This design was run with modified .lib files in place of the original ASAP7 PDK's. Gate delays, capacitances and power were changed (see the excerpt below), so these are not the results of the original ASAP7. The PDK's .lef, .gds and wire RC files are unchanged.

$ cat src/rtl/hazard_pkg.sv
// Shared types and defaults for the Lapido pipeline interlock controller.
package hazard_pkg;

    localparam int CNT_W_DEF   = 16;
    localparam int TIMEOUT_DEF = 255;
    localparam int TO_W_DEF    = 8;

    typedef enum logic [1:0] {
        ST_RUN   = 2'd0,
        ST_WAIT  = 2'd1,
        ST_FAULT = 2'd2
    } hz_state_e;

    typedef struct packed {
        logic pc_write;
        logic if_id_write;
        logic if_id_flush;
        logic id_ex_flush;
        logic pipe_hold;
    } ctrl_t;

    localparam ctrl_t CTRL_FREEZE = 5'b00001;
    localparam ctrl_t CTRL_BRANCH = 5'b11110;
    localparam ctrl_t CTRL_BUBBLE = 5'b00010;
    localparam ctrl_t CTRL_NORMAL = 5'b11000;

endpackage

$ cat src/rtl/hazard_unit_if.sv
// Pipeline-to-interlock signal bundle; master is the pipeline, slave is hazard_unit.
interface hazard_unit_if #(
    parameter int CNT_W = hazard_pkg::CNT_W_DEF
);
    logic [3:0]       if_id_registerA;
    logic [3:0]       if_id_registerB;
    logic             if_id_useA;
    logic             if_id_useB;
    logic             id_ex_memRead;
    logic             id_ex_regWrite;
    logic [3:0]       id_ex_registerRD;
    logic             ex_branchTaken;
    logic             mem_busy;
    logic             clear_counters;

    logic             pc_write;
    logic             if_id_write;
    logic             if_id_flush;
    logic             id_ex_flush;
    logic             pipe_hold;
    logic             mem_timeout;
    logic [CNT_W-1:0] stall_cycles;
    logic [CNT_W-1:0] flush_events;

    modport master (
        output if_id_registerA, if_id_registerB, if_id_useA, if_id_useB,
               id_ex_memRead, id_ex_regWrite, id_ex_registerRD,
               ex_branchTaken, mem_busy, clear_counters,
        input  pc_write, if_id_write, if_id_flush, id_ex_flush, pipe_hold,
               mem_timeout, stall_cycles, flush_events
    );

    modport slave (
        input  if_id_registerA, if_id_registerB, if_id_useA, if_id_useB,
               id_ex_memRead, id_ex_regWrite, id_ex_registerRD,
               ex_branchTaken, mem_busy, clear_counters,
        output pc_write, if_id_write, if_id_flush, id_ex_flush, pipe_hold,
               mem_timeout, stall_cycles, flush_events
    );
endinterface

$ cat src/rtl/sat_counter.sv
// Saturating event counter; one-cycle update, clear takes precedence over increment.
module sat_counter #(
    parameter int W = 16
) (
    input  logic         clock,
    input  logic         reset_n,
    input  logic         inc_i,
    input  logic         clr_i,
    output logic [W-1:0] cnt_o
);
    logic [W-1:0] cnt_q;
    logic [W-1:0] cnt_d;

    always_comb begin
        cnt_d = cnt_q;
        if (clr_i) begin
            cnt_d = '0;
        end else if (inc_i && (cnt_q != '1)) begin
            cnt_d = cnt_q + W'(1);
        end
    end

    always_ff @(posedge clock or negedge reset_n) begin
        if (!reset_n) begin
            cnt_q <= '0;
        end else begin
            cnt_q <= cnt_d;
        end
    end

    assign cnt_o = cnt_q;
endmodule

$ cat src/rtl/hazard_unit.sv
// Stall/flush interlock: combinational controls from ID/EX compare, branch and mem_busy,
// plus a registered memory-wait watchdog FSM and saturating stall/flush statistics.
module hazard_unit #(
    parameter int CNT_W   = hazard_pkg::CNT_W_DEF,
    parameter int TIMEOUT = hazard_pkg::TIMEOUT_DEF,
    parameter int TO_W    = hazard_pkg::TO_W_DEF
) (
    input logic          clock,
    input logic          reset_n,
    hazard_unit_if.slave hz
);
    import hazard_pkg::*;

    localparam logic [TO_W-1:0] TO_LAST = TO_W'(TIMEOUT - 1);

    hz_state_e       state_q, state_d;
    logic [TO_W-1:0] wait_cnt_q, wait_cnt_d;
    logic            mem_timeout_q, mem_timeout_d;

    logic  load_use;
    logic  freeze;
    ctrl_t ctrl;
    logic  stall_inc;
    logic  flush_inc;

    // No hard-wired zero register, so every source compares against RD.
    assign load_use = hz.id_ex_memRead & hz.id_ex_regWrite &
                      ((hz.if_id_useA & (hz.if_id_registerA == hz.id_ex_registerRD)) |
                       (hz.if_id_useB & (hz.if_id_registerB == hz.id_ex_registerRD)));

    assign freeze = (state_q == ST_FAULT) | hz.mem_busy;

    always_ff @(posedge clock or negedge reset_n) begin
        if (!reset_n) begin
            state_q       <= ST_RUN;
            wait_cnt_q    <= '0;
            mem_timeout_q <= 1'b0;
        end else begin
            state_q       <= state_d;
            wait_cnt_q    <= wait_cnt_d;
            mem_timeout_q <= mem_timeout_d;
        end
    end

    always_comb begin
        state_d       = state_q;
        wait_cnt_d    = wait_cnt_q;
        mem_timeout_d = mem_timeout_q;

        if (hz.mem_busy) begin
            if (wait_cnt_q != '1) begin
                wait_cnt_d = wait_cnt_q + TO_W'(1);
            end
        end else begin
            wait_cnt_d = '0;
        end

        // wait_cnt_q holds busy cycles already seen, so TO_LAST means this is the TIMEOUT-th.
        case (state_q)
            ST_RUN: begin
                if (hz.mem_busy) state_d = ST_WAIT;
            end
            ST_WAIT: begin
                if (!hz.mem_busy)             state_d = ST_RUN;
                else if (wait_cnt_q == TO_LAST) state_d = ST_FAULT;
            end
            ST_FAULT: state_d = ST_FAULT;
            default:  state_d = ST_RUN;
        endcase

        if (state_d == ST_FAULT) mem_timeout_d = 1'b1;
    end

    always_comb begin
        ctrl      = CTRL_NORMAL;
        stall_inc = 1'b0;
        flush_inc = 1'b0;
        if (freeze) begin
            ctrl      = CTRL_FREEZE;
            stall_inc = (state_q != ST_FAULT);
        end else if (hz.ex_branchTaken) begin
            ctrl      = CTRL_BRANCH;
            flush_inc = 1'b1;
        end else if (load_use) begin
            ctrl      = CTRL_BUBBLE;
            stall_inc = 1'b1;
        end
    end

    // Reset only masks the port view; counters are already held clear by their own reset.
    assign hz.pc_write    = reset_n ? ctrl.pc_write    : CTRL_FREEZE.pc_write;
    assign hz.if_id_write = reset_n ? ctrl.if_id_write : CTRL_FREEZE.if_id_write;
    assign hz.if_id_flush = reset_n ? ctrl.if_id_flush : CTRL_FREEZE.if_id_flush;
    assign hz.id_ex_flush = reset_n ? ctrl.id_ex_flush : CTRL_FREEZE.id_ex_flush;
    assign hz.pipe_hold   = reset_n ? ctrl.pipe_hold   : CTRL_FREEZE.pipe_hold;
    assign hz.mem_timeout = mem_timeout_q;

    sat_counter #(.W(CNT_W)) u_stall_cnt (
        .clock   (clock),
        .reset_n (reset_n),
        .inc_i   (stall_inc),
        .clr_i   (hz.clear_counters),
        .cnt_o   (hz.stall_cycles)
    );

    sat_counter #(.W(CNT_W)) u_flush_cnt (
        .clock   (clock),
        .reset_n (reset_n),
        .inc_i   (flush_inc),
        .clr_i   (hz.clear_counters),
        .cnt_o   (hz.flush_events)
    );
endmodule

$ cat src/flat_wrapper.sv
// flat-port wrapper written by rule: the top's interface ports become plain ports
module hazard_unit_flat import hazard_pkg::*;
#(
    parameter int CNT_W   = hazard_pkg::CNT_W_DEF,
    parameter int TIMEOUT = hazard_pkg::TIMEOUT_DEF,
    parameter int TO_W    = hazard_pkg::TO_W_DEF
)
  (clock, reset_n, hz_if_id_registerA, hz_if_id_registerB, hz_if_id_useA, hz_if_id_useB, hz_id_ex_memRead, hz_id_ex_regWrite, hz_id_ex_registerRD, hz_ex_branchTaken, hz_mem_busy, hz_clear_counters, hz_pc_write, hz_if_id_write, hz_if_id_flush, hz_id_ex_flush, hz_pipe_hold, hz_mem_timeout, hz_stall_cycles, hz_flush_events);
  hazard_unit_if #(.CNT_W(CNT_W)) hz_i ();
  input logic clock;
  input logic reset_n;
  input wire logic [$bits(hz_i.if_id_registerA)-1:0] hz_if_id_registerA;
  input wire logic [$bits(hz_i.if_id_registerB)-1:0] hz_if_id_registerB;
  input wire logic [$bits(hz_i.if_id_useA)-1:0] hz_if_id_useA;
  input wire logic [$bits(hz_i.if_id_useB)-1:0] hz_if_id_useB;
  input wire logic [$bits(hz_i.id_ex_memRead)-1:0] hz_id_ex_memRead;
  input wire logic [$bits(hz_i.id_ex_regWrite)-1:0] hz_id_ex_regWrite;
  input wire logic [$bits(hz_i.id_ex_registerRD)-1:0] hz_id_ex_registerRD;
  input wire logic [$bits(hz_i.ex_branchTaken)-1:0] hz_ex_branchTaken;
  input wire logic [$bits(hz_i.mem_busy)-1:0] hz_mem_busy;
  input wire logic [$bits(hz_i.clear_counters)-1:0] hz_clear_counters;
  output wire logic [$bits(hz_i.pc_write)-1:0] hz_pc_write;
  output wire logic [$bits(hz_i.if_id_write)-1:0] hz_if_id_write;
  output wire logic [$bits(hz_i.if_id_flush)-1:0] hz_if_id_flush;
  output wire logic [$bits(hz_i.id_ex_flush)-1:0] hz_id_ex_flush;
  output wire logic [$bits(hz_i.pipe_hold)-1:0] hz_pipe_hold;
  output wire logic [$bits(hz_i.mem_timeout)-1:0] hz_mem_timeout;
  output wire logic [$bits(hz_i.stall_cycles)-1:0] hz_stall_cycles;
  output wire logic [$bits(hz_i.flush_events)-1:0] hz_flush_events;
  assign hz_i.if_id_registerA = hz_if_id_registerA;
  assign hz_i.if_id_registerB = hz_if_id_registerB;
  assign hz_i.if_id_useA = hz_if_id_useA;
  assign hz_i.if_id_useB = hz_if_id_useB;
  assign hz_i.id_ex_memRead = hz_id_ex_memRead;
  assign hz_i.id_ex_regWrite = hz_id_ex_regWrite;
  assign hz_i.id_ex_registerRD = hz_id_ex_registerRD;
  assign hz_i.ex_branchTaken = hz_ex_branchTaken;
  assign hz_i.mem_busy = hz_mem_busy;
  assign hz_i.clear_counters = hz_clear_counters;
  assign hz_pc_write = hz_i.pc_write;
  assign hz_if_id_write = hz_i.if_id_write;
  assign hz_if_id_flush = hz_i.if_id_flush;
  assign hz_id_ex_flush = hz_i.id_ex_flush;
  assign hz_pipe_hold = hz_i.pipe_hold;
  assign hz_mem_timeout = hz_i.mem_timeout;
  assign hz_stall_cycles = hz_i.stall_cycles;
  assign hz_flush_events = hz_i.flush_events;
  hazard_unit #(.CNT_W(CNT_W), .TIMEOUT(TIMEOUT), .TO_W(TO_W)) u_core (.clock(clock), .reset_n(reset_n), .hz(hz_i));
endmodule
$ cat config.mk
export PLATFORM = asap7
export DESIGN_NAME = hazard_unit_flat
export DESIGN_NICKNAME = d
export VERILOG_FILES = /design/src/rtl/hazard_pkg.sv /design/src/rtl/hazard_unit_if.sv /design/src/rtl/sat_counter.sv /design/src/rtl/hazard_unit.sv /design/src/flat_wrapper.sv
export SDC_FILE = /design/constraint.sdc
export NUM_CORES = 1
export LEC_CHECK = 0
export ABC_CLOCK_PERIOD_IN_PS = 405
export BUFFER_PORTS_ARGS = -buffer_cell BUFx2_ASAP7_75t_R
export CAP_MARGIN = 40
export CELL_PAD_IN_SITES_DETAIL_PLACEMENT = 1
export CELL_PAD_IN_SITES_GLOBAL_PLACEMENT = 1
export CORE_ASPECT_RATIO = 1.1
export CORE_MARGIN = 0.5
export CORE_UTILIZATION = 30
export CORNER = TC
export DETAILED_ROUTE_END_ITERATION = 8
export PLACE_DENSITY = 0.7
export SLEW_MARGIN = 20
export SYNTH_ARGS = -nofsm -noshare
export SYNTH_HDL_FRONTEND = slang
export SYNTH_SLANG_ARGS = --single-unit
export TC_NLDM_LIB_FILES = /design/modified/asap7sc7p5t_AO_RVT_TT_nldm_211120.lib /design/modified/asap7sc7p5t_INVBUF_RVT_TT_nldm_220122.lib /design/modified/asap7sc7p5t_OA_RVT_TT_nldm_211120.lib /design/modified/asap7sc7p5t_SIMPLE_RVT_TT_nldm_211120.lib /design/modified/asap7sc7p5t_SEQ_RVT_TT_nldm_220123.lib
$ cat constraint.sdc
# times in ps, capacitances in fF
create_clock -name clock -period 405 [get_ports clock]
set_clock_uncertainty 10 [all_clocks]
set_input_delay 101.25 -clock clock [delete_from_list [all_inputs] [get_ports clock]]
set_output_delay 101.25 -clock clock [all_outputs]
set_load 2 [all_outputs]
$ cat asap7_excerpts/config.mk
# Some lines of asap7/config.mk
# The design's config.mk overrides what is set with ?=.
export DONT_USE_CELLS          = *x1p*_ASAP7* *xp*_ASAP7*
export DONT_USE_CELLS          += SDF* ICG*
export IO_PLACER_H             ?= M4
export IO_PLACER_V             ?= M5
export MIN_ROUTING_LAYER       ?= M2
export MIN_CLK_ROUTING_LAYER   ?= M4
export MAX_ROUTING_LAYER       ?= M7
$ cat asap7_excerpts/tech.lef
# Some lines of asap7/lef/asap7_tech_1x_201209.lef
LAYER M2
  TYPE ROUTING ;
  DIRECTION HORIZONTAL ;
  WIDTH 0.018 ;
  PITCH 0.045 0.036 ;
END M2
LAYER M3
  TYPE ROUTING ;
  DIRECTION VERTICAL ;
  PITCH 0.036 ;
  WIDTH 0.018 ;
END M3
LAYER M4
  TYPE ROUTING ;
  DIRECTION HORIZONTAL ;
  PITCH 0.048 ;
  WIDTH 0.024 ;
END M4
LAYER M5
  TYPE ROUTING ;
  DIRECTION VERTICAL ;
  PITCH 0.048 ;
  WIDTH 0.024 ;
END M5
LAYER M6
  TYPE ROUTING ;
  DIRECTION HORIZONTAL ;
  PITCH 0.064 ;
  WIDTH 0.032 ;
END M6
LAYER M7
  TYPE ROUTING ;
  DIRECTION VERTICAL ;
  PITCH 0.064 ;
  WIDTH 0.032 ;
  TYPE ROUTING ;
  DIRECTION VERTICAL ;
END M7
# Some lines of asap7/lef/asap7sc7p5t_28_R_1x_220121a.lef
SITE asap7sc7p5t
  CLASS CORE ;
  SIZE 0.054 BY 0.270 ;
END asap7sc7p5t
$ cat asap7_excerpts/setRC.tcl
# Some lines of asap7/setRC.tcl
# Resistance in kohm and capacitance in fF, per um of wire. Final timing uses extracted values instead.
set_layer_rc -layer M2 -resistance 4.62311E-02 -capacitance 1.84542E-01
set_layer_rc -layer M3 -resistance 3.63251E-02 -capacitance 1.53955E-01
set_layer_rc -layer M4 -resistance 2.03083E-02 -capacitance 1.89434E-01
set_layer_rc -layer M5 -resistance 1.93005E-02 -capacitance 1.71593E-01
set_layer_rc -layer M6 -resistance 1.18619E-02 -capacitance 1.76146E-01
set_layer_rc -layer M7 -resistance 1.25311E-02 -capacitance 1.47030E-01
set_wire_rc -signal -resistance 3.23151E-02 -capacitance 1.73323E-01
set_wire_rc -clock -resistance 5.13971E-02 -capacitance 1.44549E-01
$ cat asap7_excerpts/modified/cells.lib
/* Modified .lib (not the original ASAP7 values) */
/* Excerpt of the modified library that the flow read. Cells: for some kinds of gate, the type with
   the most total area after synthesis (run 1). It also covers part of the worst setup path after
   layout (run 1). Delay tables are given for some arcs of that path, cut to the rows and columns
   near its slews and loads. Of an arc's conditions, only those that set its delay on the path are
   kept. The other tables are samples, cut to their first index points. Units and nominal
   conditions, the same in each file, are given once. Everything else is left out. */
/* /design/modified/asap7sc7p5t_AO_RVT_TT_nldm_211120.lib (modified) */
library (asap7sc7p5t_AO_RVT_TT_nldm_211120) {
  delay_model : table_lookup;
  capacitive_load_unit (1,ff);
  leakage_power_unit : "1pW";
  time_unit : "1ps";
  voltage_unit : "1V";
  input_threshold_pct_fall : 50;
  input_threshold_pct_rise : 50;
  nom_voltage : 0.7;
  output_threshold_pct_fall : 50;
  output_threshold_pct_rise : 50;
  slew_lower_threshold_pct_fall : 10;
  slew_lower_threshold_pct_rise : 10;
  slew_upper_threshold_pct_fall : 90;
  slew_upper_threshold_pct_rise : 90;
  lu_table_template (delay_template_7x7_x1) {
    variable_1 : input_net_transition;
    variable_2 : total_output_net_capacitance;
  }
  power_lut_template (power_template_7x7_x1) {
    variable_1 : input_transition_time;
    variable_2 : total_output_net_capacitance;
  }
  cell (AO31x2_ASAP7_75t_R) {
    area : 0.23328;
    leakage_power () {
      value : 294.844;
    }
    pin (Y) {
      direction : output;
      function : "(A1 * A2 * A3) + (B)";
      timing () {
        related_pin : "A1";
        timing_sense : positive_unate;
        timing_type : combinational;
        cell_rise (delay_template_7x7_x1) {
          index_1 ("5, 10");
          index_2 ("1.44, 2.88");
          values ( \
            "11.5223, 13.5783", \
            "12.2765, 14.3283" \
          );
        }
      }
      internal_power () {
        related_pin : "B";
        when : "(!A1 * !A2 * !A3)";
        rise_power (power_template_7x7_x1) {
          index_1 ("5, 10, 20");
          index_2 ("1.44, 2.88");
          values ( \
            "0.247406, 0.261943", \
            "0.231974, 0.245606", \
            "0.214895, 0.224051" \
          );
        }
      }
    }
    pin (A1) {
      direction : input;
      capacitance : 1.38445;
      rise_capacitance : 1.36935;
      fall_capacitance : 1.38445;
    }
    pin (A2) {
      direction : input;
      capacitance : 1.28868;
      rise_capacitance : 1.28868;
      fall_capacitance : 1.28624;
    }
    pin (A3) {
      direction : input;
      capacitance : 1.27581;
      rise_capacitance : 1.27581;
      fall_capacitance : 1.27226;
    }
    pin (B) {
      direction : input;
      capacitance : 1.13972;
      rise_capacitance : 1.13972;
      fall_capacitance : 1.13818;
    }
  }
}
/* /design/modified/asap7sc7p5t_INVBUF_RVT_TT_nldm_220122.lib (modified) */
library (asap7sc7p5t_INVBUF_RVT_TT_nldm_211120) {
  lu_table_template (delay_template_7x7_x1) {
    variable_1 : input_net_transition;
    variable_2 : total_output_net_capacitance;
  }
  power_lut_template (power_template_7x7_x1) {
    variable_1 : input_transition_time;
    variable_2 : total_output_net_capacitance;
  }
  cell (BUFx2_ASAP7_75t_R) {
    area : 0.0729;
    leakage_power () {
      value : 139.155;
    }
    pin (Y) {
      direction : output;
      function : "A";
      timing () {
        related_pin : "A";
        timing_sense : positive_unate;
        timing_type : combinational;
        cell_rise (delay_template_7x7_x1) {
          index_1 ("5, 10");
          index_2 ("11.52, 23.04");
          values ( \
            "33.9249, 54.2659", \
            "35.5007, 55.8192" \
          );
        }
        cell_fall (delay_template_7x7_x1) {
          index_1 ("5, 10");
          index_2 ("1.44, 2.88");
          values ( \
            "16.4374, 19.1508", \
            "17.9373, 20.67" \
          );
        }
      }
    }
    pin (A) {
      direction : input;
      capacitance : 0.662506;
      rise_capacitance : 0.662506;
      fall_capacitance : 0.662445;
    }
  }
  cell (INVx1_ASAP7_75t_R) {
    area : 0.04374;
    leakage_power () {
      value : 94.6438;
    }
    pin (Y) {
      direction : output;
      function : "!A";
      timing () {
        related_pin : "A";
        timing_sense : negative_unate;
        timing_type : combinational;
        cell_fall (delay_template_7x7_x1) {
          index_1 ("40, 80");
          index_2 ("1.44, 2.88");
          values ( \
            "9.26775, 12.7833", \
            "12.3333, 17.2622" \
          );
        }
      }
      internal_power () {
        related_pin : "A";
        rise_power (power_template_7x7_x1) {
          index_1 ("5, 10, 20");
          index_2 ("0.72, 1.44, 2.88");
          values ( \
            "0.141028, 0.144718, 0.147211", \
            "0.134835, 0.138316, 0.139382", \
            "0.132663, 0.134864, 0.139238" \
          );
        }
      }
    }
    pin (A) {
      direction : input;
      capacitance : 0.787309;
      rise_capacitance : 0.787309;
      fall_capacitance : 0.786952;
    }
  }
}
/* /design/modified/asap7sc7p5t_OA_RVT_TT_nldm_211120.lib (modified) */
library (asap7sc7p5t_OA_RVT_TT_nldm_211120) {
  lu_table_template (delay_template_7x7_x1) {
    variable_1 : input_net_transition;
    variable_2 : total_output_net_capacitance;
  }
  cell (OA211x2_ASAP7_75t_R) {
    area : 0.11664;
    leakage_power () {
      value : 191.72;
    }
    pin (Y) {
      direction : output;
      function : "(A1 * B * C) + (A2 * B * C)";
      timing () {
        related_pin : "B";
        timing_sense : positive_unate;
        timing_type : combinational;
        when : "(A1 * A2 * C)";
        cell_fall (delay_template_7x7_x1) {
          index_1 ("5, 10, 20, 40");
          index_2 ("1.44, 2.88");
          values ( \
            "29.1247, 32.4523", \
            "30.5734, 33.9288", \
            "33.3127, 36.652", \
            "39.6141, 42.9092" \
          );
        }
      }
    }
    pin (A1) {
      direction : input;
      capacitance : 0.517378;
      rise_capacitance : 0.51211;
      fall_capacitance : 0.517378;
    }
    pin (A2) {
      direction : input;
      capacitance : 0.547922;
      rise_capacitance : 0.54765;
      fall_capacitance : 0.547922;
    }
    pin (B) {
      direction : input;
      capacitance : 0.417441;
      rise_capacitance : 0.417441;
      fall_capacitance : 0.410802;
    }
    pin (C) {
      direction : input;
      capacitance : 0.428721;
      rise_capacitance : 0.428721;
      fall_capacitance : 0.419607;
    }
  }
}
/* /design/modified/asap7sc7p5t_SIMPLE_RVT_TT_nldm_211120.lib (modified) */
library (asap7sc7p5t_SIMPLE_RVT_TT_nldm_211120) {
  lu_table_template (delay_template_7x7_x1) {
    variable_1 : input_net_transition;
    variable_2 : total_output_net_capacitance;
  }
  cell (AND2x2_ASAP7_75t_R) {
    area : 0.08748;
    pin (Y) {
      direction : output;
      function : "(A * B)";
      timing () {
        related_pin : "B";
        timing_sense : positive_unate;
        timing_type : combinational;
        cell_fall (delay_template_7x7_x1) {
          index_1 ("5, 10, 20");
          index_2 ("1.44, 2.88");
          values ( \
            "11.5946, 13.4823", \
            "12.6257, 14.5238", \
            "14.8672, 16.753" \
          );
        }
      }
    }
    pin (A) {
      direction : input;
      capacitance : 0.560658;
      rise_capacitance : 0.560658;
      fall_capacitance : 0.545319;
    }
    pin (B) {
      direction : input;
      capacitance : 0.610534;
      rise_capacitance : 0.610189;
      fall_capacitance : 0.610534;
    }
  }
  cell (AND3x1_ASAP7_75t_R) {
    area : 0.08748;
    leakage_power () {
      value : 108.821;
    }
    pin (Y) {
      direction : output;
      function : "(A * B * C)";
    }
    pin (A) {
      direction : input;
      capacitance : 0.684116;
      rise_capacitance : 0.683358;
      fall_capacitance : 0.684116;
    }
    pin (B) {
      direction : input;
      capacitance : 0.641497;
      rise_capacitance : 0.641497;
      fall_capacitance : 0.627677;
    }
    pin (C) {
      direction : input;
      capacitance : 0.640656;
      rise_capacitance : 0.640656;
      fall_capacitance : 0.625561;
    }
  }
  cell (NAND2x1_ASAP7_75t_R) {
    area : 0.08748;
    leakage_power () {
      value : 114.044;
    }
    pin (Y) {
      direction : output;
      function : "(!A) + (!B)";
      timing () {
        related_pin : "A";
        timing_sense : negative_unate;
        timing_type : combinational;
        cell_rise (delay_template_7x7_x1) {
          index_1 ("5, 10, 20");
          index_2 ("0.72, 1.44, 2.88");
          values ( \
            "5.49986, 7.07089, 10.1351", \
            "6.40902, 8.03162, 11.0856", \
            "8.34787, 9.93989, 13.0317" \
          );
        }
      }
    }
    pin (A) {
      direction : input;
      capacitance : 1.00008;
      rise_capacitance : 1.00008;
      fall_capacitance : 0.963511;
    }
    pin (B) {
      direction : input;
      capacitance : 1.00023;
      rise_capacitance : 0.998731;
      fall_capacitance : 1.00023;
    }
  }
  cell (NOR2x1_ASAP7_75t_R) {
    area : 0.08748;
    leakage_power () {
      value : 120.632;
    }
    pin (Y) {
      direction : output;
      function : "(!A * !B)";
      timing () {
        related_pin : "A";
        timing_sense : negative_unate;
        timing_type : combinational;
        cell_rise (delay_template_7x7_x1) {
          index_1 ("5, 10");
          index_2 ("0.72, 1.44");
          values ( \
            "7.40693, 9.64603", \
            "8.60691, 10.8637" \
          );
        }
      }
    }
    pin (A) {
      direction : input;
      capacitance : 1.30177;
      rise_capacitance : 1.25287;
      fall_capacitance : 1.30177;
    }
    pin (B) {
      direction : input;
      capacitance : 1.32233;
      rise_capacitance : 1.32233;
      fall_capacitance : 1.31912;
    }
  }
  cell (OR3x1_ASAP7_75t_R) {
    area : 0.08748;
    leakage_power () {
      value : 181.767;
    }
    pin (Y) {
      direction : output;
      function : "(A) + (B) + (C)";
      timing () {
        related_pin : "A";
        timing_sense : positive_unate;
        timing_type : combinational;
        cell_rise (delay_template_7x7_x1) {
          index_1 ("5, 10, 20");
          index_2 ("0.72, 1.44");
          values ( \
            "9.84548, 12.1101", \
            "11.0855, 13.3458", \
            "13.213, 15.4788" \
          );
        }
      }
    }
    pin (A) {
      direction : input;
      capacitance : 0.733471;
      rise_capacitance : 0.733471;
      fall_capacitance : 0.730871;
    }
    pin (B) {
      direction : input;
      capacitance : 0.685797;
      rise_capacitance : 0.671761;
      fall_capacitance : 0.685797;
    }
    pin (C) {
      direction : input;
      capacitance : 0.686152;
      rise_capacitance : 0.670807;
      fall_capacitance : 0.686152;
    }
  }
  cell (TIEHIx1_ASAP7_75t_R) {
    area : 0.04374;
    leakage_power () {
      value : 1.85889;
    }
    pin (H) {
      direction : output;
      function : "1";
    }
  }
  cell (XNOR2x2_ASAP7_75t_R) {
    area : 0.16038;
    leakage_power () {
      value : 359.536;
    }
    pin (Y) {
      direction : output;
      function : "(A * B) + (!A * !B)";
      timing () {
        related_pin : "A";
        timing_sense : positive_unate;
        timing_type : combinational;
        when : "B";
        cell_rise (delay_template_7x7_x1) {
          index_1 ("5, 10");
          index_2 ("1.44, 2.88, 5.76");
          values ( \
            "15.6409, 18.2805, 22.8136", \
            "16.4655, 19.1048, 23.6388" \
          );
        }
      }
    }
    pin (A) {
      direction : input;
      capacitance : 1.245;
      rise_capacitance : 1.23954;
      fall_capacitance : 1.245;
    }
    pin (B) {
      direction : input;
      capacitance : 1.20365;
      rise_capacitance : 1.20365;
      fall_capacitance : 1.06979;
    }
  }
}
/* /design/modified/asap7sc7p5t_SEQ_RVT_TT_nldm_220123.lib (modified) */
library (asap7sc7p5t_SEQ_RVT_TT_nldm_220123) {
  lu_table_template (delay_template_7x7) {
    variable_1 : input_net_transition;
    variable_2 : total_output_net_capacitance;
  }
  power_lut_template (passive_power_template_7x1) {
    variable_1 : input_transition_time;
  }
  cell (DFFASRHQNx1_ASAP7_75t_R) {
    area : 0.37908;
    leakage_power () {
      value : 444.375;
    }
    pin (QN) {
      direction : output;
      function : "IQN";
      timing () {
        related_pin : "CLK";
        timing_sense : non_unate;
        timing_type : rising_edge;
        cell_rise (delay_template_7x7) {
          index_1 ("5, 10, 20");
          index_2 ("0.72, 1.44, 2.88");
          values ( \
            "43.0802, 47.437, 54.6013", \
            "44.529, 48.8843, 56.0535", \
            "47.3475, 51.7174, 58.8789" \
          );
        }
      }
    }
    pin (CLK) {
      direction : input;
      capacitance : 0.481415;
      rise_capacitance : 0.481415;
      fall_capacitance : 0.47954;
      internal_power () {
        when : "(!D * !RESETN * !SETN * !QN)";
        rise_power (passive_power_template_7x1) {
          index_1 ("5, 10, 20");
          values ( \
            "0.483295, 0.478035, 0.469203" \
          );
        }
      }
    }
    pin (D) {
      direction : input;
      capacitance : 0.584146;
      rise_capacitance : 0.584146;
      fall_capacitance : 0.581105;
    }
    pin (RESETN) {
      direction : input;
      capacitance : 0.769382;
      rise_capacitance : 0.769382;
      fall_capacitance : 0.766817;
    }
    pin (SETN) {
      direction : input;
      capacitance : 1.12263;
      rise_capacitance : 1.12033;
      fall_capacitance : 1.12263;
    }
    ff (IQN,IQNN) {
      clear : "!SETN";
      clocked_on : "CLK";
      next_state : "!D";
      preset : "!RESETN";
    }
  }
}
The following results are with the modified .lib, not the original.
Word-level counts from Yosys, hierarchy flattened
Cells that the tools add are included.
{ "classes": {"n_addsub": 3, "n_mul": 0, "div_mod_pow": 0, "magnitude_cmp": 0, "eq_ne": 11, "n_shift": 0, "mux": 23, "bitwise": 6, "reduce_logical": 5} }
{ "ops": {"columns": ["cell", "count"], "rows": [
  ["16-bit two-way mux", 4],
  ["16-bit by 1-bit adder with 16-bit output (second input constant)", 2],
  ["16-bit != test (second input constant)", 2],
  ["8-bit two-way mux", 2],
  ["5-bit two-way mux", 3],
  ["1-bit two-way mux", 10],
  ["8-bit by 1-bit adder with 8-bit output (second input constant)", 1],
  ["4-bit equality test", 2],
  ["8-bit equality test (second input constant)", 1],
  ["8-bit != test (second input constant)", 1],
  ["2-bit two-way mux", 3],
  ["2-bit one-hot mux with 3 select lines", 1],
  ["1-bit bitwise AND", 4],
  ["2-bit equality test (second input constant)", 2],
  ["2-bit nonzero test", 2],
  ["2-bit by 1-bit equality test with 1-bit output (second input constant)", 1],
  ["1-bit logical AND", 2],
  ["2-bit zero test", 1],
  ["2-bit by 1-bit != test with 1-bit output (second input constant)", 1],
  ["2-bit != test (second input constant)", 1],
  ["1-bit bitwise OR", 2]
]} }
{ "word_totals": {"reg_bits": 43, "latchBits": 0, "ramBits": 0, "mem_bits_ro": 0, "in_bits": 21, "output_inout_bits": 38, "word_cells": 53, "mem_count": 0} }

Logic depth before layout (Yosys ltp)
Gate-level depths: netlist (run 1).
{ "depth": {"depth_word": 10, "ltp_mapped": 7, "depth_no_buf": 5} }

Modules after synthesis
A second synthesis (run 1) with hierarchy kept.
{ "hier_totals": {"cells_unflattened": 258, "area_unflattened_um2": 35.459} }
{ "modules_own_cells": {"columns": ["mod", "instances", "cells_each", "area_per_inst_um2", "seq_area_each_um2"], "rows": [
  ["sat_counter", 2, 93, 12.655, 6.065],
  ["hazard_unit", 1, 72, 10.148, 4.170]
]} }

Worst setup path after synthesis (run 1)
Ideal clock, no wire load.
{ "synth_timing": {"path_kind": "input to output", "startpoint": "input port hz_id_ex_registerRD[1]", "endpoint": "output port hz_pc_write", "arrival_ps": 194.5, "path_slack_ps": 99.3, "cell_stages": 5, "path_buffers": 1, "cell_sequence": "XNOR2x2 AND4x1 AOI22x1 AND4x1 BUFx2"} }
{ "synth_between": {"elab_chain_len": 8, "word_cells_on_any_way": 10, "cone_classes": "eq/ne (2); mux (4); bitwise (4)"} }
{ "synth_rtl": {"columns": ["item", "line_no", "rtl"], "rows": [
  ["start, declared", "flat_wrapper.sv:18", "input wire logic [$bits(hz_i.id_ex_registerRD)-1:0] hz_id_ex_registerRD;"],
  ["4-bit equality test (on tied branches)", "hazard_unit.sv:28, hazard_unit.sv:29", null],
  ["1-bit bitwise AND (on tied branches)", "hazard_unit.sv:28, hazard_unit.sv:29", null],
  ["1-bit bitwise OR *", "hazard_unit.sv:28", "((hz.if_id_useA & (hz.if_id_registerA == hz.id_ex_registerRD)) |"],
  ["1-bit bitwise AND *", "hazard_unit.sv:27", "assign load_use = hz.id_ex_memRead & hz.id_ex_regWrite &"],
  ["5-bit two-way mux *", "hazard_unit.sv:84", "end else if (load_use) begin"],
  ["5-bit two-way mux *", "hazard_unit.sv:81", "end else if (hz.ex_branchTaken) begin"],
  ["5-bit two-way mux *", "hazard_unit.sv:78", "if (freeze) begin"],
  ["1-bit two-way mux *", "hazard_unit.sv:91", "assign hz.pc_write = reset_n ? ctrl.pc_write : CTRL_FREEZE.pc_write;"],
  ["end, declared", "flat_wrapper.sv:22", "output wire logic [$bits(hz_i.pc_write)-1:0] hz_pc_write;"]
]} }
Mark *: on every way between the ends. The rest lies on a longest branch, timed or not.

Worst setup path in the final report (run 1)
{ "layout_timing": {"startpoint": "input port hz_mem_busy", "endpoint": "output port hz_if_id_flush"} }
{ "layout_between": {"elab_chain_len": 3} }
{ "layout_rtl": {"columns": ["item", "line_no", "rtl"], "rows": [
  ["start, declared", "flat_wrapper.sv:20", "input wire logic [$bits(hz_i.mem_busy)-1:0] hz_mem_busy;"],
  ["1-bit bitwise OR", "hazard_unit.sv:31", "assign freeze = (state_q == ST_FAULT) | hz.mem_busy;"],
  ["5-bit two-way mux", "hazard_unit.sv:78", null],
  ["1-bit two-way mux", "hazard_unit.sv:93", "assign hz.if_id_flush = reset_n ? ctrl.if_id_flush : CTRL_FREEZE.if_id_flush;"],
  ["end, declared", "flat_wrapper.sv:24", "output wire logic [$bits(hz_i.if_id_flush)-1:0] hz_if_id_flush;"]
]} }
No other way between the ends.

Use of the excerpt's cells after synthesis (run 1)
{ "synth_cell_usage": {"columns": ["lib_cell", "count", "area_um2"], "rows": [
  ["DFFASRHQNx1", 43, 16.300],
  ["AO31x2", 12, 2.799],
  ["INVx1", 43, 1.881],
  ["OR3x1", 20, 1.750],
  ["AND3x1", 19, 1.662],
  ["NOR2x1", 17, 1.487],
  ["XNOR2x2", 8, 1.283],
  ["OA211x2", 9, 1.050],
  ["BUFx2", 9, 0.656],
  ["AND2x2", 7, 0.612],
  ["NAND2x1", 7, 0.612],
  ["TIEHIx1", 1, 0.044],
  ["other types (23)", 89, 10.600],
  ["all cells", 284, 40.737]
]} }

Worst setup path after layout (run 1), arc by arc
Extracted parasitics: loads include the wires, and delays are computed at the effective capacitance, not at the whole load.
{ "layout_launch": {"path_kind": "input to output", "input_arrival_ps": 101.2} }
{ "layout_arcs": {"columns": ["lib_cell", "arc", "edge_in_out", "input_wire_delay_ps", "input_slew_ps", "load_cap_fF", "arc_delay_ps", "out_arrival_ps"], "rows": [
  ["BUFx2", "A -> Y", "rise -> rise", 0.1, 0.2, 11.75, 31.4, 132.8],
  ["INVx1", "A -> Y", "rise -> fall", 2.7, 52.8, 2.35, 12.7, 148.1],
  ["OA211x2", "B -> Y", "fall -> fall", 0.1, 14.9, 2.07, 33.2, 181.5],
  ["AND2x2", "B -> Y", "fall -> fall", 0.4, 14.9, 1.07, 13.2, 195.1],
  ["BUFx2", "A -> Y", "fall -> fall", 0.2, 6.5, 2.25, 18.3, 213.5]
]} }
{ "layout_capture": {"arrival_ps": 213.8, "t_required_ps": 293.8, "path_slack_ps": 80.0} }

The following results are with the modified .lib, not the original.
==> metrics, run 1 <==
register area share after synthesis=40.0%; VDD IR-drop max=0.00222 V; Sink Count=43; RePlAce Congestion=0.529; total power=256 µW; I/O Pins=59; Die W=12.1 µm; async set-reset flop share out of synthesis=100%; Fin. Hold Viols=0; M2 global-route usage=14.9%; Yosys reg bits=43; worst-path fanout max=14; M4 Usage GRT=1.96%; setup slack, reg-to-reg=121 ps; Mapped Avg Cell Area=0.143 µm²; number of cell rows=45; Fmax=3080 MHz; Clock Power Share=37.9%; routed wl M4=52 µm; postcts setup bufs=0; Worst R2R End=u_core.u_stall_cnt.cnt_o[11]$_DFFE_PN0P_; largest net degree at the start of global routing=28; post-DP HPWL=651 µm; layout filler cell count=842; worst r2r path cells=5; CP dominant cell by count=BUFx2; initial core utilization=30.3%; family with the most delay on the worst path=buffers and inverters; Slowest-stage cell, CP=OA211x2; Remaining DRCs=0; Net Sw Frac=23.3%; 1st-iter DRT viols=84; Pleak=46.9 nW; Worst Path Required=294 ps; Pins Over Slew Limit=0; reg2reg start=u_core.u_stall_cnt.cnt_o[8]$_DFFE_PN0P_; gr usage total=6.74%; Max-cap violations=0; Synth cell types=35; M3 global-route usage=14.0%; cell chain of the critical path=BUFx2, INVx1, OA211x2, AND2x2, BUFx2; nets@finish=401; vias post-DR=3096; CTS tree=done; Critical Path Max Stage Delay=33 ps; Internal=196 µW; Port Buffers=58; Max Buffers Root-to-Sink=2; Initial DRT Pass Iterations=4; combinational power share=11.5%; Post-CTS Resized=0; Syn Std Cell Area=40.7 µm²; DRT M2 WL=350 µm; CTS buffer count=5; post-layout min period=325 ps; CP endpoint kind=primary output; CTS Hold Buffers Added=0; GRT busiest layer=M2; vias in the first global route=3061; Worst Path Buf+Inv=3; first-pass GRT wire length=1420 µm; clock root cell=BUFx4; sw power=59.6 µW; wire length on M3=443 µm; Critical Path Source Type=input port; WHS Path Cells=1; Clock Latency Late Sink=52 ps; Hold Crit Endpoint=u_core.u_flush_cnt.cnt_o[6]$_DFFE_PN0P_; total grt overflow=0; final setup TNS=0 ps; Core ar.=135 µm²; power per cell area=5210 mW/mm²; full die area=160 µm²; share of layout cells above drive strength 1=32.0%; Hold Startpoint=u_core.u_flush_cnt.cnt_o[6]$_DFFE_PN0P_; P&R area growth vs syn=20.5%; Yosys warning count=1; relative slew slack=53.6%; unrepaired setup endpoints after global routing=false; Hold/Removal Path Class=reg2reg; Die Y=13.2 µm; vias per inst=6.57; Slew @ Worst Pin=149 ps; period utilization=80.3%; Reg power frac=50.6%; WL final=870 µm; worst setup path class=in2out; Top FF cell, synth=DFFASRHQNx1; ANT nets after route=0; run status=finished, final reports clean; H-tree depth=2; Syn Inst Count=284; final setup fails=0; ant diodes=0; CTS clock-pin slew for the worst setup and hold paths=23 ps; arrival time at the worst endpoint=214 ps; wire length per cell=1.85 µm
## cell usage after synthesis (8+ instances only)
cell type	n	share of area, %
AO21x1	11	2.4
NOR2x1	17	3.7
INVx1	43	4.6
AO31x2	12	6.9
AND3x1	19	4.1
OA211x2	9	2.6
BUFx2	9	1.6
OR4x1	16	4.0
DFFASRHQNx1	43	40
XNOR2x2	8	3.1
OR3x1	20	4.3
AND4x1	8	2.0
## metal layers
layer / part of all wire [%] / up-vias
M1: - / 1154
M2: 40 / 1771
M3: 51 / 140
M4: 6.0 / 31
M5: 2.8 / 0
M6: 0 / 0
M7: 0 / -
## cells by family (layout without fill, tap and decap cells)
kind of cell,count (synthesis),after routing,share of synthesized area (%)
other cells,1,43,0.107
simple gates,117,117,28.1
flops,43,43,40.0
xor+xnor,11,11,4.37
buf+inv,56,111,7.80
compound gates,56,56,19.6
## flip-flops by register name (all words and copies together) (netlist names)
register                  flops
u_core.u_stall_cnt.cnt_o     16
u_core.hz.mem_timeout         1
u_core.state_q                2
u_core.wait_cnt_q             8
u_core.u_flush_cnt.cnt_o     16
## area by class of cell
class | instances | area, µm² | area share [%]
repair buffers | 60 | 4.40 | 8.97
flip-flops and latches | 43 | 16.3 | 33.2
tie cells | 43 | 1.88 | 3.83
inverters | 43 | 1.88 | 3.83
well taps | 90 | 2.62 | 5.34
clock buffers | 8 | 0.802 | 1.63
multi-input cells | 184 | 21.2 | 43.2
## how the worst max path moves through the flow
stage                                 from              to  slack, ps  cells after the start
2_1_floorplan       hz_id_ex_registerRD[1]     hz_pc_write         99                      5
3_3_place_gp        hz_id_ex_registerRD[2]  hz_if_id_write         82                      6
3_5_place_dp                   hz_mem_busy  hz_if_id_flush         81                      5
6_report                       hz_mem_busy  hz_if_id_flush         80                      5
4_1_cts                        hz_mem_busy  hz_if_id_flush         81                      5
5_1_grt        u_core.state_q[0]$_DFF_PN0_  hz_id_ex_flush         76                      4
## placed cells by master, fill, tap and decap left out, types with 6 or more instances in the layout
cell,count
BUFx2,60
INVx1,43
DFFASRHQNx1,43
TIEHIx1,43
OR3x1,20
AND3x1,19
NOR2x1,17
OR4x1,16
AO31x2,12
AO21x1,11
OA211x2,9
XNOR2x2,8
AND4x1,8
NAND2x1,7
OAI21x1,7
AND2x2,7
OR5x1,7
AOI21x1,6
## power groups by stage
stage               Combinational, mW  Sequential [mW]  Clock, mW
floorplan                      0.0203            0.134          0
global placement               0.0292            0.134          0
detailed placement             0.0295            0.134          0
CTS                            0.0295            0.129     0.0988
global route                   0.0308            0.129      0.103
finish                         0.0294            0.129     0.0971
## through the flow
| step | std cells | worst slack [ps] | hold WS [ps] | cell area [µm²] | utilization (%) |
|---|---|---|---|---|---|
| 6_report | 471 | 80.0 | 39.9 | 49.1 | 36.5 |
| 5_1_grt | 471 | 75.6 | 41.3 | 49.1 | 36.5 |
| 4_1_cts | 471 | 80.7 | 40.6 | 49.1 | 36.5 |
| 3_5_place_dp | 463 | 81.0 | 40.6 | 48.3 | 35.9 |
| 3_3_place_gp | 463 | 81.9 | 40.1 | 48.3 | 35.9 |
| 2_1_floorplan | 326 | 99.3 | 37.8 | 42.6 | - |
Power figures use the tool's default switching activity.
==> inputs of run 2 (changes only) <==
--- a/config.mk
+++ b/config.mk
@@ -5,7 +5,7 @@
 export SDC_FILE = /design/constraint.sdc
 export NUM_CORES = 1
 export LEC_CHECK = 0
-export ABC_CLOCK_PERIOD_IN_PS = 405
+export ABC_CLOCK_PERIOD_IN_PS = 310
 export BUFFER_PORTS_ARGS = -buffer_cell BUFx2_ASAP7_75t_R
 export CAP_MARGIN = 40
 export CELL_PAD_IN_SITES_DETAIL_PLACEMENT = 1
==> constraint.sdc (replaced) <==
# times in ps, capacitances in fF
create_clock -name clock -period 310 [get_ports clock]
set_clock_uncertainty 10 [all_clocks]
set_input_delay 77.5 -clock clock [delete_from_list [all_inputs] [get_ports clock]]
set_output_delay 77.5 -clock clock [all_outputs]
set_load 2 [all_outputs]
The following results are with the modified .lib, not the original.
==> run 2 against run 1 <==
Effect of this change: clock power grew 42%; non-clock buffer count is 7 higher; register-to-register slack lost 73 ps; largest power group unchanged; highest routed layer unchanged.
==> metrics, run 2 (same netlist as run 1, synthesis figures left out) <==
Remaining DRCs=0; run status=finished, final reports clean; cell chain of the critical path=AND2x2, OR3x1, AOI21x1, BUFx2; P&R area growth vs syn=22.4%; first-pass GRT wire length=1420 µm; Fin. Hold Viols=0; vias post-DR=3055; sw power=80.9 µW; CP endpoint kind=primary output; multi-input logic area=21.2 µm²; Fmax=3330 MHz; total grt overflow=0; clock root cell=BUFx4; post-layout min period=300 ps; initial core utilization=30.3%; vias in the first global route=2965; Reg power frac=48.7%; largest net degree at the start of global routing=28; ANT nets after route=0; full die area=160 µm²; Pins Over Slew Limit=0; family with the most delay on the worst path=flip-flops; Die W=12.1 µm; Max Buffers Root-to-Sink=2; placed cells=470; RePlAce Congestion=0.523; I/O Pins=59; routed wl M4=45 µm; CTS tree=done; Worst Path Required=223 ps; Clock Latency Late Sink=53 ps; Layout Utilization=37.1%; wire length on M3=436 µm; WL final=877 µm; Critical Path Source Type=flop; Port Buffers=58; number of cell rows=45; Core ar.=135 µm²; Pleak=48.4 nW; sequential cell area=16.3 µm²; 1st-iter DRT viols=41; Die Y=13.2 µm; unrepaired setup endpoints after global routing=false; worst setup path class=reg2out; total power=347 µW; CTS clock-pin slew for the worst setup and hold paths=24 ps; arrival time at the worst endpoint=213 ps; layout filler cell count=800; Initial DRT Pass Iterations=4; wire length per cell=1.83 µm; Internal=267 µW; period utilization=96.9%; Net Sw Frac=23.3%; gr usage total=6.78%; final setup TNS=0 ps; final setup fails=0; VDD IR-drop max=0.00264 V; Post-CTS Resized=0; Slowest-stage cell, CP=DFFASRHQNx1; Slew @ Worst Pin=107 ps; Sink Count=43; H-tree depth=2; Critical Path Max Stage Delay=68 ps; power per cell area=6970 mW/mm²; ant diodes=0; nets@finish=408; DRT M2 WL=371 µm; combinational power share=11.6%; postcts setup bufs=0; most frequent cells in the layout=BUFx2 (58), INVx1 (43), DFFASRHQNx1 (43), TIEHIx1 (43), OR3x1 (20); Hold WS=14.1 ps; post-DP HPWL=667 µm; relative slew slack=66.6%; most common cell after layout, fill and taps aside=BUFx2; share of layout cells above drive strength 1=33.2%; Hold/Removal Path Class=in2async; Worst Path Buf+Inv=1; vias per inst=6.39; CTS Hold Buffers Added=0; Clock Power Share=39.7%; Max-cap violations=0; CTS buffer count=5; fin cells=478; worst-path fanout max=15
run 2: worst paths after layout:
check	cells after the start	endpoint	startpoint	slack (ps)
setup / recovery	4	hz_id_ex_flush	u_core.state_q[0]$_DFF_PN0_	10
hold / removal	1	u_core.hz.mem_timeout$_DFFE_PN0P_	reset_n	14
setup reg to reg	6	u_core.u_stall_cnt.cnt_o[12]$_DFFE_PN0P_	u_core.u_stall_cnt.cnt_o[8]$_DFFE_PN0P_	48
hold reg to reg	1	u_core.wait_cnt_q[6]$_DFFE_PN0P_	u_core.wait_cnt_q[6]$_DFFE_PN0P_	40
max in group asynchronous	2	u_core.u_flush_cnt.cnt_o[4]$_DFFE_PN0P_	reset_n	205
min in group clock	1	u_core.wait_cnt_q[6]$_DFFE_PN0P_	u_core.wait_cnt_q[6]$_DFFE_PN0P_	40
run 2: power groups by stage:
stage	clock (mW)	combinational, mW	sequential (mW)
final	0.138	0.0402	0.169
after global routing	0.145	0.0420	0.169
after CTS	0.140	0.0403	0.169
after detailed placement	0	0.0404	0.175
after global placement	0	0.0399	0.175
after floorplan	0	0.0265	0.174
run 2: layout make-up:
class,instances,share of cell area [%]
Clock buffer,7,1.67
Clock inverter,1,0.146
Inverter,43,3.77
Multi-Input combinational cell,184,42.5
Sequential cell,43,32.7
Tap cell,90,5.26
Tie cell,43,3.77
Timing Repair Buffer,67,10.2
run 2: stage by stage:
| stage | area [µm²] | setup slack (ps) |
|---|---|---|
| finish | 49.9 | 9.50 |
| CTS | 49.9 | 8.83 |
| global route | 49.9 | 3.14 |
| global placement | 49.0 | 35.3 |
| floorplan | 42.6 | 51.8 |
| detailed placement | 49.0 | 33.6 |
run 2: metal layers:
metal / track usage [%] / share of wire, % / vias up
M7: 0 / 0 / -
M6: 0 / 0 / 0
M5: 2.11 / 2.7 / 0
M4: 1.81 / 5.1 / 29
M3: 13.7 / 50 / 128
M2: 15.3 / 42 / 1731
M1: - / - / 1167
run 2: worst register-to-register path, delay by kind of cell, from the launching register on:
kind / cells / stage delay (ps)
AOI/OAI and AO/OA: 2 / 43
buffers and inverters: 1 / 31
DFF: 1 / 66
and+or+nand+nor: 3 / 108
==> inputs of run 3 (changes only) <==
--- a/config.mk
+++ b/config.mk
@@ -14,6 +14,7 @@
 export CORE_MARGIN = 0.5
 export CORE_UTILIZATION = 30
 export CORNER = TC
+export CTS_BUF_LIST = BUFx2_ASAP7_75t_R
 export DETAILED_ROUTE_END_ITERATION = 8
 export PLACE_DENSITY = 0.7
 export SLEW_MARGIN = 20
The following results are with the modified .lib, not the original.
==> run 3 against run 2 <==
Effect of this change: sequential cell count stayed put; power is 15% lower; worst hold slack worse by 1.7 ps; via count is 0.43% higher; non-clock buffer count is 1 higher; routed wire length is 0.46% higher; largest cell class unchanged.
==> metrics, run 3 (same netlist as run 1, synthesis figures left out) <==
Die W=12.1 µm; CTS tree=done; worst-path fanout max=15; vias per inst=6.41; wire length per cell=1.84 µm; ANT nets after route=0; VDD IR-drop max=0.00210 V; sequential cell area=16.3 µm²; final setup TNS=0 ps; nets@finish=409; ant diodes=0; most common cell after layout, fill and taps aside=BUFx2; Clock Power Share=29.7%; 1st-iter DRT viols=65; I/O Pins=59; Slowest-stage cell, CP=DFFASRHQNx1; Slew @ Worst Pin=107 ps; Die Y=13.2 µm; Hold/Removal Path Class=in2async; P&R area growth vs syn=21.8%; Pleak=48.1 nW; most frequent cells in the layout=BUFx2 (63), INVx1 (44), DFFASRHQNx1 (43), TIEHIx1 (43), OR3x1 (20); sw power=80.3 µW; layout filler cell count=801; CP endpoint kind=primary output; worst setup path class=reg2out; full die area=160 µm²; first-pass GRT wire length=1420 µm; relative slew slack=66.5%; Max-cap violations=0; total grt overflow=0; unrepaired setup endpoints after global routing=false; RePlAce Congestion=0.523; Pins Over Slew Limit=0; Max Buffers Root-to-Sink=2; setup slack, reg-to-reg=45 ps; Reg power frac=56.7%; CTS buffer count=5; total power=296 µW; cell chain of the critical path=AND2x2, OR3x1, AOI21x1, BUFx2; Internal=216 µW; vias in the first global route=2998; largest net degree at the start of global routing=28; Core ar.=135 µm²; Clock Latency Late Sink=53 ps; Port Buffers=58; Critical Path Source Type=flop; gr usage total=6.79%; share of layout cells above drive strength 1=33.2%; WL final=881 µm; Post-CTS Resized=0; period utilization=97.3%; combinational power share=13.6%; Sink Count=43; multi-input logic area=21.2 µm²; initial core utilization=30.3%; post-DP HPWL=667 µm; number of cell rows=45; H-tree depth=2; Critical Path Max Stage Delay=72 ps; Remaining DRCs=0; Worst Path Required=223 ps; CTS clock-pin slew for the worst setup and hold paths=39 ps; Net Sw Frac=27.1%; power per cell area=5980 mW/mm²; Initial DRT Pass Iterations=3; arrival time at the worst endpoint=214 ps; run status=finished, final reports clean; vias post-DR=3068; post-layout min period=302 ps; final setup fails=0; Fin. Hold Viols=0; Fmax=3320 MHz; clock root cell=BUFx2
## run 3: cell count changes in the layout (fill, tap and decap cells not counted), sizes merged
cell	delta
BUF	-1
INV	+2
## run 3: final timing paths
path | start | endpoint | cells past startpoint
max | u_core.state_q[0]$_DFF_PN0_ | hz_id_ex_flush | 4
min | reset_n | u_core.state_q[1]$_DFF_PN0_ | 1
max reg2reg | u_core.u_stall_cnt.cnt_o[8]$_DFFE_PN0P_ | u_core.u_stall_cnt.cnt_o[12]$_DFFE_PN0P_ | 6
min reg2reg | u_core.wait_cnt_q[6]$_DFFE_PN0P_ | u_core.wait_cnt_q[6]$_DFFE_PN0P_ | 1
max in group asynchronous | reset_n | u_core.u_flush_cnt.cnt_o[4]$_DFFE_PN0P_ | 2
min in group clock | u_core.wait_cnt_q[6]$_DFFE_PN0P_ | u_core.wait_cnt_q[6]$_DFFE_PN0P_ | 1
## run 3: critical path, delay by kind of cell, from the launching register on
| kind | cells | cell delay (ps) |
|---|---|---|
| AND/OR/NAND/NOR | 2 | 63 |
| buffers and inverters | 1 | 18 |
| AO/OA/AOI/OAI | 1 | 8 |
| flip-flops | 1 | 72 |
## run 3: cell type report
class | instances | share of cell area, %
multi-input cells | 184 | 42.8
flip-flops and latches | 43 | 32.9
repair buffers | 68 | 10.4
well taps | 90 | 5.29
inverters | 43 | 3.79
tie cells | 43 | 3.79
clock buffers | 5 | 0.735
clock inverters | 3 | 0.353
## run 3: what timing repair did
item / CTS / global route
setup endpoints to repair: 0 / 1
setup buffers: 0 / 1
hold buffers: 0 / 0
## run 3: stage by stage
stage / instances / hold slack (ps) / utilization (%) / setup slack (ps) / cell area, µm²
after floorplan: 326 / 37.8 / - / 51.8 / 42.6
after global placement: 470 / 39.2 / 36.4 / 35.3 / 49.0
final: 479 / 12.5 / 36.9 / 8.43 / 49.6
after detailed placement: 470 / 40.0 / 36.4 / 33.6 / 49.0
after CTS: 478 / 12.4 / 36.8 / 5.36 / 49.5
after global routing: 479 / 9.55 / 36.9 / 0.148 / 49.6
## run 3: routing by layer
layer,vias to the layer above,track usage [%],wire length [µm]
M5,0,2.11,25
M7,-,0,0
M2,1743,15.2,369
M4,30,1.74,47
M1,1169,-,-
M6,0,0,0
M3,126,13.9,439
## run 3: power groups by stage
stage | combinational, mW | clock (mW) | sequential (mW)
2_1_floorplan | 0.0265 | 0 | 0.174
3_3_place_gp | 0.0399 | 0 | 0.175
3_5_place_dp | 0.0404 | 0 | 0.175
4_1_cts | 0.0403 | 0.0902 | 0.168
5_1_grt | 0.0420 | 0.0950 | 0.168
6_report | 0.0403 | 0.0880 | 0.168
